## config.mk

```make
export PLATFORM = ihp-sg13g2
export DESIGN_NAME = serial_addsub
export DESIGN_NICKNAME = d
export VERILOG_FILES = /design/src/rtl/addsub_pkg.sv /design/src/rtl/addsub_digit.sv /design/src/rtl/serial_addsub.sv
export SDC_FILE = /design/constraint.sdc
export NUM_CORES = 1
export LEC_CHECK = 0
export BUFFER_PORTS_ARGS = -buffer_cell sg13g2_buf_2
export CORE_UTILIZATION = 30
export CTS_CLUSTER_DIAMETER = 50
export DETAILED_ROUTE_END_ITERATION = 6
export PLACE_DENSITY = 0.59
export SETUP_SLACK_MARGIN = 0.2
export SYNTH_ARGS = -nofsm -noshare
export SYNTH_HDL_FRONTEND = slang
export SYNTH_SLANG_ARGS = --single-unit
```

## constraint.sdc

```tcl
create_clock -name clk -period 0.9 [get_ports clk]
set_input_delay 0.045 -clock clk [delete_from_list [all_inputs] [get_ports clk]]
set_output_delay 0.045 -clock clk [all_outputs]
set_load 0.005 [all_outputs]
```

## src/rtl/addsub_pkg.sv

```systemverilog
// rtl/addsub_pkg.sv - shared state encoding and mode constants for serial_addsub
//   state_t  : IDLE / RUN / DONE control states
//   MODE_*   : in_sub encodings
package addsub_pkg;

  typedef enum logic [1:0] {
    IDLE = 2'd0,
    RUN  = 2'd1,
    DONE = 2'd2
  } state_t;

  localparam logic MODE_ADD = 1'b0;
  localparam logic MODE_SUB = 1'b1;

endpackage

```

## src/rtl/addsub_digit.sv

```systemverilog
// rtl/addsub_digit.sv - combinational DIGIT-bit ripple-carry slice
//   a, b  in  DIGIT  operand digits
//   cin   in  1      carry into bit 0
//   sum   out DIGIT  digit sum
//   cout  out 1      carry out of the MSB
//   cmsb  out 1      carry into the MSB (overflow detection)
module addsub_digit #(
  parameter int DIGIT = 4
) (
  input  logic [DIGIT-1:0] a,
  input  logic [DIGIT-1:0] b,
  input  logic             cin,
  output logic [DIGIT-1:0] sum,
  output logic             cout,
  output logic             cmsb
);

  logic [DIGIT:0] c;

  always_comb begin
    c    = '0;
    sum  = '0;
    c[0] = cin;
    for (int i = 0; i < DIGIT; i++) begin
      sum[i]   = a[i] ^ b[i] ^ c[i];
      c[i+1]   = (a[i] & b[i]) | (c[i] & (a[i] ^ b[i]));
    end
  end

  assign cout = c[DIGIT];
  assign cmsb = c[DIGIT-1];

endmodule

```

## src/rtl/serial_addsub.sv

```systemverilog
// rtl/serial_addsub.sv - digit-serial adder/subtractor with valid/ready handshakes
//   clk, rst            clock, synchronous active-high reset
//   in_valid/in_ready   operand handshake (ready only in IDLE)
//   in_a, in_b          operands; in_sub selects a-b-cin, in_cin carry/borrow-in
//   out_valid/out_ready result handshake (valid only in DONE)
//   out_s               result; out_cout carry (sub: 1 = no borrow)
//   out_ovf, out_zero   signed overflow, result-is-zero
module serial_addsub
  import addsub_pkg::*;
#(
  parameter int WIDTH = 16,
  parameter int DIGIT = 4
) (
  input  logic             clk,
  input  logic             rst,
  input  logic             in_valid,
  output logic             in_ready,
  input  logic [WIDTH-1:0] in_a,
  input  logic [WIDTH-1:0] in_b,
  input  logic             in_sub,
  input  logic             in_cin,
  output logic             out_valid,
  input  logic             out_ready,
  output logic [WIDTH-1:0] out_s,
  output logic             out_cout,
  output logic             out_ovf,
  output logic             out_zero
);

  localparam int N  = WIDTH / DIGIT;
  localparam int CW = (N > 1) ? $clog2(N) : 1;

  state_t           state, state_nxt;
  logic [CW-1:0]    count;
  logic [WIDTH-1:0] a_r, b_r, acc_r, acc_nxt;
  logic             carry;
  logic             last;

  logic [DIGIT-1:0] slice_sum;
  logic             slice_cout, slice_cmsb;

  addsub_digit #(.DIGIT(DIGIT)) u_digit (
    .a    (a_r[DIGIT-1:0]),
    .b    (b_r[DIGIT-1:0]),
    .cin  (carry),
    .sum  (slice_sum),
    .cout (slice_cout),
    .cmsb (slice_cmsb)
  );

  // Each new digit enters at the MSB end so after N shifts the LSB digit
  // has walked down to bit 0.
  generate
    if (DIGIT == WIDTH) begin : g_full
      assign acc_nxt = slice_sum;
    end else begin : g_shift
      assign acc_nxt = {slice_sum, acc_r[WIDTH-1:DIGIT]};
    end
  endgenerate

  assign last = (count == CW'(N - 1));

  always_ff @(posedge clk) begin
    if (rst) state <= IDLE;
    else     state <= state_nxt;
  end

  always_comb begin
    state_nxt = state;
    in_ready  = 1'b0;
    out_valid = 1'b0;
    case (state)
      IDLE: begin
        in_ready = 1'b1;
        if (in_valid) state_nxt = RUN;
      end
      RUN: begin
        if (last) state_nxt = DONE;
      end
      DONE: begin
        out_valid = 1'b1;
        if (out_ready) state_nxt = IDLE;
      end
      default: state_nxt = IDLE;
    endcase
  end

  // Subtraction is a + ~b + ~cin, so a borrow-in becomes a missing carry.
  always_ff @(posedge clk) begin
    if (rst) begin
      count    <= '0;
      out_s    <= '0;
      out_cout <= 1'b0;
      out_ovf  <= 1'b0;
      out_zero <= 1'b0;
    end else begin
      case (state)
        IDLE: begin
          if (in_valid) begin
            a_r   <= in_a;
            b_r   <= (in_sub == MODE_SUB) ? ~in_b : in_b;
            carry <= (in_sub == MODE_SUB) ? ~in_cin : in_cin;
            count <= '0;
          end
        end
        RUN: begin
          a_r   <= a_r >> DIGIT;
          b_r   <= b_r >> DIGIT;
          acc_r <= acc_nxt;
          carry <= slice_cout;
          if (last) begin
            out_s    <= acc_nxt;
            out_cout <= slice_cout;
            out_ovf  <= slice_cmsb ^ slice_cout;
            out_zero <= (acc_nxt == '0);
          end else begin
            count <= count + CW'(1);
          end
        end
        default: ;
      endcase
    end
  end

endmodule

```

Word level (Yosys, flattened, before mapping)

Cells that the tools add are included.

Bitwise gates (word level): 24
Add/sub/neg operators: 1
Multiplexer cells: 17
Reduce and logical (&&, ||, !) cells: 8
Equality and inequality tests: 7

Operators with widths:

| kind                                          | count |
|---|---|
| case mux 16 bit (2 select lines)              | 2 |
| two-way mux 16 bit                            | 3 |
| logical NOT 16 bit                            | 1 |
| inverter 16 bit                               | 1 |
| two-way mux 2 bit                             | 5 |
| AND reduction 3 bit                           | 3 |
| bitwise XOR 1 bit                             | 9 |
| bitwise AND 1 bit                             | 8 |
| inequality test 2 bit, second input constant  | 4 |
| case mux 2 bit (3 select lines)               | 1 |
| == test 2 bit, second input constant          | 2 |
| two-way mux 1 bit                             | 4 |
| OR 1 bit                                      | 4 |
| case mux 2 bit (2 select lines)               | 1 |
| AND reduction 2 bit                           | 2 |
| adder 2 x 1 -> 2 bit, second input constant   | 1 |
| == test 2 x 1 -> 1 bit, second input constant | 1 |
| logical NOT 2 bit                             | 1 |
| inverter 1 bit                                | 2 |
| case mux 1 bit (2 select lines)               | 1 |
| nonzero test 2 bit                            | 1 |

Output and inout port bits: 21
Logic and storage cells: 67
Flip-flop bits (word level): 72
Input port bits: 38

Longest topological paths before layout

Gate-level depths: netlist (run 1).

Depth after elaboration: 10
Mapped depth: 7
Gate-level depth less buffers: 5

Cells and area by module

A second synthesis (run 1) with hierarchy kept.

Cells, all modules: 330
Area, all modules: 6381.1 sq um

By module, submodules not included:

| module        | instances | seq. area each (sq um) | area each (sq um) | cells an instance |
|---|---|---|---|---|
| serial_addsub | 1         | 3331.2                 | 6090.8            | 303 |
| addsub_digit  | 1         | 0.0                    | 290.3             | 27 |

Least setup slack after synthesis (run 1)

No wires, ideal clock.

Path kind: flip-flop to flip-flop
Start: register b_r[0]
End: register out_zero
Stages on the path, launching flop included: 6
Required time: 783 ps
Setup time: 117 ps
Clock period less this slack: 969 ps
Slack: -69 ps
Arrival time: 852 ps
Path buffers: 0
Cell sequence: dfrbpq_1 -> a21oi_1 -> or3_1 -> a22oi_1 -> xnor2_1 -> a21o_1

Word-level cells in the longest chain between the ends: 9
Elaborated cells on any way between the ends: 13
Those cells by class: bitwise: 12; reduce/logical: 1

Ends and longest elaborated chain:

| what                     | RTL line                               | RTL |
|---|---|---|
| start: declaration       | serial_addsub.sv:35                    | `logic [WIDTH-1:0] a_r, b_r, acc_r, acc_nxt;` |
| start signal: assignment | serial_addsub.sv:101                   | `b_r <= (in_sub == MODE_SUB) ? ~in_b : in_b;` |
| start signal: assignment | serial_addsub.sv:108                   | `b_r <= b_r >> DIGIT;` |
| bitwise XOR 1 bit        | addsub_digit.sv:25, addsub_digit.sv:26 |  |
| bitwise AND 1 bit        | addsub_digit.sv:26                     | `c[i+1] = (a[i] & b[i]) \| (c[i] & (a[i] ^ b[i]));` |
| OR 1 bit                 | addsub_digit.sv:26                     |  |
| bitwise AND 1 bit        | addsub_digit.sv:26                     |  |
| OR 1 bit                 | addsub_digit.sv:26                     |  |
| bitwise AND 1 bit        | addsub_digit.sv:26                     |  |
| OR 1 bit                 | addsub_digit.sv:26                     |  |
| bitwise XOR 1 bit        | addsub_digit.sv:25                     | `sum[i] = a[i] ^ b[i] ^ c[i];` |
| logical NOT 16 bit *     | serial_addsub.sv:115                   | `out_zero <= (acc_nxt == '0);` |
| end signal: assignment   | serial_addsub.sv:115                   |  |
| end: declaration         | serial_addsub.sv:27                    | `output logic out_zero` |

Every way passes the cells marked *; elsewhere a longest branch is shown, timed or not.
A chain may end at the register's enable or synchronous reset.

Worst setup path in the final report (run 1)

Start: register b_r[0]
End: register out_s[15]

Word-level cells in the longest chain between the ends: 8
Elaborated cells on any way between the ends: 9
Those cells by class: bitwise: 9

Ends and longest elaborated chain:

| what                   | RTL line             | RTL |
|---|---|---|
| bitwise XOR 1 bit      | addsub_digit.sv:26   |  |
| bitwise AND 1 bit      | addsub_digit.sv:26   |  |
| OR 1 bit *             | addsub_digit.sv:26   |  |
| bitwise AND 1 bit *    | addsub_digit.sv:26   |  |
| OR 1 bit *             | addsub_digit.sv:26   |  |
| bitwise AND 1 bit *    | addsub_digit.sv:26   |  |
| OR 1 bit *             | addsub_digit.sv:26   |  |
| bitwise XOR 1 bit *    | addsub_digit.sv:25   |  |
| end signal: assignment | serial_addsub.sv:112 | `out_s <= acc_nxt;` |
| end: declaration       | serial_addsub.sv:24  | `output logic [WIDTH-1:0] out_s,` |

Marks and branches as above.

==> results.py, run 1 <==
metrics = {
    "timing": {
        "timing.final.ws_setup_ns": -0.1202,
        "worst_pin_slew_ns": 0.2332,
        "fanout_violations": 1,
        "period_needed_ns": 1.020,
        "timing.fmax_ghz": 0.9802,
        "grt_setup_unrepaired": "true",
        "drv_slew": 0,
        "maxSlewHeadroom": 0.9070,
        "finalClockSkew_ns": 0.006741,
        "hold_viol": 0,
        "min_period_over_period": 1.134,
        "setup_viol": 44,
    },
    "power_and_ir_drop": {
        "combPwrFrac": 0.151,
        "power_frac_seq": 0.481,
        "total_power_w": 0.01049,
        "peakVddDrop_v": 0.009530,
        "p_leak_nw": 714.9,
        "p_switching_w": 0.002067,
        "power_density_nw_per_um2": 1081,
        "p_int_w": 0.008422,
        "power_switching_share": 0.1971,
        "clockPowerShare": 0.368,
    },
    "status": {
        "status": "finished with violations",
        "violations": "fanout limit, setup timing",
    },
    "worst_hold_path": {
        "whs_endpoint": "b_r[13]",
        "min_from": "in_b[13]",
        "worstHoldPathCells": 4,
        "min_path_type": "in -> reg",
    },
    "drt": {
        "drtPass1Iterations": 4,
        "finalWirelength_mm": 11.99,
        "drtAntennaViolNets": 0,
        "via_per_inst": 5.016,
        "post_drt_wl_per_cell_um": 21.23,
        "drcViolationCount": 0,
        "drtIter0Drc": 135,
        "num_vias": 2834,
    },
    "cts": {
        "insertion_delay_ns": 0.29,
        "cts_made_buffers": 17,
        "root_buffer": "buf_8",
        "clock_path_buffers": 2,
        "cts_tree": "built",
        "cts.htree.levels": 4,
        "cts.clk_slew.worst_paths_ns": 0.03,
        "clock-sinks": 68,
    },
    "critical_path": {
        "arrival_ns": 1.19,
        "r2r-start": "b_r[0]",
        "r2r_cells": 6,
        "r2r-end": "out_s[15]",
        "start_kind": "register",
        "reg2reg_slack_ns": -0.12,
        "crit_type": "reg -> reg",
        "crit_path_end_kind": "register",
        "path_max_fanout": 5,
        "required_ns": 1.07,
    },
    "logic_synthesis": {
        "yosysWarnings": 1,
        "netlist_instances": 327,
        "ys_types": 29,
        "synth_area_um2": 6058,
        "syn_area_per_cell_um2": 18.53,
        "yosysSeqAreaShare": 0.5499,
        "ys_ff_latch": 68,
    },
    "finish": {
        "layout.cells.most_common": "buf_2",
        "fillers": 1126,
        "drive_gt1_frac": 0.3894,
        "syn2layout_area_growth_pct": 60.14,
        "nets": 590,
        "final_area_um2": 9702,
        "most-common-layout-cells": "75 x buf_2, 68 x tiehi, 61 x dfrbpq_1",
        "multiInputGateArea_um2": 2908,
        "regArea_um2": 3344,
        "diodes": 0,
    },
    "flow_run": {
        "maxCapViolCount": 0,
    },
    "place": {
        "routabilityCongestion": 0.4938,
        "io_buffers": 58,
        "hpwl_mm": 8.871,
        "place_area_um2": 7811,
    },
    "global_routing": {
        "track_usage": 0.05377,
        "overflow": 0,
        "antenna_found_initial": 0,
        "grt_pass1_vias": 3067,
        "grt_start_max_net_pins": 17,
        "grt_pass1_wl_mm": 19.19,
    },
    "floorplanning": {
        "core-area_um2": 19800,
        "nWellTaps": 0,
        "die_area_um2": 31370,
        "io_pins": 59,
        "die_h_um": 177.1,
        "rows": 37,
        "floorplan.initialDensity": 0.3059,
        "die_w_um": 177.1,
    },
}
==> worst max-delay path: stages (launching register included) <==
cell      delay (ns)
dfrbpq_2        0.20
o21ai_1         0.13
a21o_1          0.15
a22oi_1         0.11
xnor2_1         0.14
buf_2           0.11
a21oi_2         0.06
==> metrics by stage <==
step	hold slack, ns	setup slack, ns	util	std cells	TNS, ns
after floorplan	0.1845	-0.05097	-	394	-0.8012
after global placement	0.2575	-0.09838	0.3944	504	-1.214
after detailed placement	0.2607	-0.1675	0.3944	504	-2.412
after CTS	0.01622	-0.1217	0.4802	558	-0.9063
after global routing	0.01893	-0.1671	0.4899	565	-5.601
final	0.02924	-0.1202	0.4899	565	-1.813
==> timing repair <==
item / in CTS / in global routing
resized for setup: 88 / 21
setup endpoints to repair: 70 / 70
pin swaps: 33 / 10
setup buffers: 17 / 7
endpoints found under the hold margin: 5 / 0
hold buffers: 5 / 0
==> sequential cells by signal, summed over array words and instances, names as in the netlist <==
register,cells
a_r,16
acc_r,12
b_r,16
carry,1
count,2
out_cout,1
out_ovf,1
out_s,16
out_zero,1
state,2
==> cells in the mapped netlist <==
library cell,instances,area share
buf_1,9,0.011
and2_1,6,0.0090
nor4_1,4,0.0072
or3_1,1,0.0021
and3_1,1,0.0021
nand3_1,3,0.0045
o21ai_1,29,0.043
nor2b_1,1,0.0015
inv_1,4,0.0036
nand2b_1,2,0.0030
a21oi_1,40,0.060
dfrbpq_1,68,0.55
a22oi_1,6,0.011
a21o_1,6,0.013
nand2_2,1,0.0018
xor2_1,1,0.0024
tiehi,1,0.0012
buf_2,10,0.015
nor2_1,23,0.028
nand4_1,1,0.0018
nand2b_2,1,0.0024
mux2_1,34,0.10
buf_8,1,0.0039
nor3_1,6,0.0090
nand2_1,41,0.049
nor2b_2,1,0.0021
xnor2_1,24,0.058
nor2_2,1,0.0018
or4_1,1,0.0024
==> logic make-up (layout without fill, tap and decap cells) <==
logic type                Yosys count  in the layout  share of synthesized area
AOI/OAI and AO/OA                  81             81                     0.1267
xor gates and xnor gates           25             25                    0.05990
buffers and inverters              24            195                    0.03324
DFF                                68             68                     0.5499
muxes                              34             34                     0.1018
other                               1             68                   0.001198
and+or+nand+nor                    94             94                     0.1273
==> metal layers <==
layer,part of all wire,global-route usage,wire (um),vias to the layer above
Metal1,-,-,-,1580
Metal2,0.56,0.1342,6755,1225
Metal3,0.42,0.08593,5084,29
Metal4,0.013,0,154,0
Metal5,0,0,0,-
==> power by group through the flow <==
stage	clock, W	combinational (W)	sequential (W)
after global placement	0	0.00131	0.00507
final	0.00386	0.00158	0.00505
after global routing	0.00410	0.00176	0.00509
after floorplan	0	0.000790	0.00510
after detailed placement	0	0.00132	0.00508
after CTS	0.00393	0.00155	0.00505
==> area by class of cell <==
cell class | instances | share of cell area
clock inverter | 12 | 0.006733
clock buffer | 20 | 0.07948
tie | 68 | 0.05087
timing repair buffer | 159 | 0.2162
multi-input combinational | 234 | 0.2998
sequential | 68 | 0.3447
inverter | 4 | 0.002244
==> worst max-delay path by stage <==
| stage | end | depth (start not counted) | slack (ns) | startpoint |
|---|---|---|---|---|
| 6_report | out_s[15] | 6 | -0.12 | b_r[0] |
| 5_1_grt | b_r[0] | 7 | -0.17 | state[1] |
| 4_1_cts | out_zero | 5 | -0.12 | a_r[0] |
| 3_5_place_dp | out_zero | 5 | -0.17 | acc_r[12] |
| 3_3_place_gp | out_zero | 5 | -0.1 | acc_r[12] |
| 2_1_floorplan | out_zero | 6 | -0.05 | state[0] |
Power figures use the tool's default switching activity.
==> inputs of run 2 (changes only) <==
--- a/config.mk
+++ b/config.mk
@@ -9,7 +9,7 @@
 export CORE_UTILIZATION = 30
 export CTS_CLUSTER_DIAMETER = 50
 export DETAILED_ROUTE_END_ITERATION = 6
-export PLACE_DENSITY = 0.59
+export PLACE_DENSITY = 0.57
 export SETUP_SLACK_MARGIN = 0.2
 export SYNTH_ARGS = -nofsm -noshare
 export SYNTH_HDL_FRONTEND = slang
==> constraint.sdc (replaced) <==
create_clock -name clk -period 1.2 [get_ports clk]
set_input_delay 0.06 -clock clk [delete_from_list [all_inputs] [get_ports clk]]
set_output_delay 0.06 -clock clk [all_outputs]
set_load 0.005 [all_outputs]
==> results.py, run 2 (same netlist as run 1, synthesis figures left out) <==
metrics = {
    "floorplanning": {
        "nWellTaps": 0,
        "die_w_um": 177.1,
        "rows": 37,
        "floorplan.initialDensity": 0.3059,
        "core-area_um2": 19800,
        "die_area_um2": 31370,
        "io_pins": 59,
        "die_h_um": 177.1,
    },
    "global_routing": {
        "grt_pass1_wl_mm": 18.16,
        "antenna_found_initial": 0,
        "track_usage": 0.05162,
        "grt_pass1_vias": 2819,
        "grt_start_max_net_pins": 17,
        "overflow": 0,
    },
    "drt": {
        "route.metal3.wl_mm": 4.856,
        "drtIter0Drc": 82,
        "via_per_inst": 5.002,
        "wl_metal4_um": 70,
        "drcViolationCount": 0,
        "post_drt_wl_per_cell_um": 21.86,
        "drtAntennaViolNets": 0,
        "drtPass1Iterations": 4,
        "routed.top_layer": "Metal4",
        "finalWirelength_mm": 11.37,
        "num_vias": 2601,
        "wl_metal2_mm": 6.440,
    },
    "critical_path": {
        "arrival_ns": 1.19,
        "path_max_fanout": 6,
        "start_kind": "register",
        "critPathTopFamily": "compound AO/OA/AOI/OAI gates",
        "crit_path_end_kind": "register",
        "crit_type": "reg -> reg",
        "path_cells": "o21ai_1 -> a21o_1 -> a22oi_1 -> buf_2 -> or4_1 -> nand3_1",
        "slowest_stage": "dfrbpq_2",
        "path_buf_inv": 1,
        "required_ns": 1.37,
        "critPathMaxStageDelay_ns": 0.21,
    },
    "finish": {
        "syn2layout_area_growth_pct": 38.54,
        "diodes": 0,
        "nets": 548,
        "largestRegisters": "a_r (16), b_r (16), out_s (16)",
        "drive_gt1_frac": 0.2288,
        "layout.cells.most_common": "buf_2",
        "most-common-layout-cells": "70 x buf_2, 68 x tiehi, 60 x dfrbpq_1",
    },
    "timing": {
        "period_needed_ns": 1.018,
        "drv_slew": 0,
        "tns_ns": 0,
        "maxSlewHeadroom": 0.9221,
        "min_period_over_period": 0.8480,
        "worst_pin_slew_ns": 0.1954,
        "setup_viol": 0,
        "timing.fmax_ghz": 0.9827,
        "hold_viol": 0,
        "grt_setup_unrepaired": "true",
        "finalClockSkew_ns": 0.003289,
        "fanout_violations": 1,
        "timing.final.ws_setup_ns": 0.1824,
    },
    "cts": {
        "clock-sinks": 68,
        "insertion_delay_ns": 0.29,
        "cts.htree.levels": 4,
        "clock_path_buffers": 2,
        "root_buffer": "buf_8",
        "cts_tree": "built",
        "cts_made_buffers": 17,
        "cts.clk_slew.worst_paths_ns": 0.03,
    },
    "place": {
        "io_buffers": 58,
        "routabilityCongestion": 0.4933,
        "pre_cts_slack_ns": 0.06257,
        "hpwl_mm": 8.574,
    },
    "status": {
        "status": "finished with violations",
        "violations": "fanout limit",
    },
    "power_and_ir_drop": {
        "total_power_w": 0.007495,
        "power_density_nw_per_um2": 893.0,
        "p_int_w": 0.006075,
        "power_frac_seq": 0.514,
        "clockPowerShare": 0.381,
        "combPwrFrac": 0.105,
        "p_switching_w": 0.001419,
        "peakVddDrop_v": 0.02974,
        "power_switching_share": 0.1894,
        "p_leak_nw": 768.8,
    },
    "flow_run": {
        "maxCapViolCount": 0,
    },
    "worst_hold_path": {
        "min_path_type": "in -> reg",
    },
}
-- run 2: path summary, 6_finish.rpt --
| path | from | endpoint | slack [ns] | cells past startpoint |
|---|---|---|---|---|
| max | b_r[0] | out_ovf | 0.18 | 6 |
| min | in_b[15] | b_r[15] | 0.04 | 4 |
| max reg2reg | b_r[0] | out_ovf | 0.18 | 6 |
| min reg2reg | b_r[7] | b_r[7] | 0.29 | 2 |
-- run 2: power groups by stage --
stage	registers, W	logic, W	clock network (W)
2_1_floorplan	0.00378	0.000538	0
3_3_place_gp	0.00386	0.000680	0
3_5_place_dp	0.00387	0.000693	0
4_1_cts	0.00386	0.000755	0.00292
5_1_grt	0.00391	0.000878	0.00302
6_report	0.00386	0.000784	0.00286
-- run 2: per-stage QoR --
stage / utilization / hold WS, ns / std cells / area (um^2)
4_1_cts: 0.4159 / 0.02308 / 510 / 8237
2_1_floorplan: - / 0.1995 / 394 / 6545
3_3_place_gp: 0.3643 / 0.2691 / 464 / 7214
3_5_place_dp: 0.3643 / 0.2773 / 464 / 7214
6_report: 0.4238 / 0.03662 / 520 / 8393
5_1_grt: 0.4238 / 0.04348 / 520 / 8393
-- run 2: worst reg2reg max path, delay by kind of cell, from the launching register on --
kind / cells / stage delay (ns)
compound gates: 3 / 0.36
buf+inv: 1 / 0.11
flops: 1 / 0.21
simple gates: 2 / 0.22
-- run 2: cell type report --
type                       count  area (um^2)
timing repair buffer         117         1149
tie                           68        493.5
clock inverter                12        65.32
multi-input combinational    234         2569
inverter                       4        21.77
clock buffer                  17        749.3
fill                        1216        11410
sequential                    68         3346
-- run 2: repair_timing --
action | CTS | global route
pin swaps | 7 | 10
hold buffers | 5 | 0
gates resized for setup | 13 | 20
setup buffers | 12 | 10
endpoints found under the setup margin | 50 | 56
hold endpoints to repair | 5 | 0
-- run 2: layer usage --
layer | vias up | track usage
Metal1 | 1491 | -
Metal2 | 1095 | 0.1309
Metal3 | 15 | 0.08092
Metal4 | 0 | 0
Metal5 | - | 0
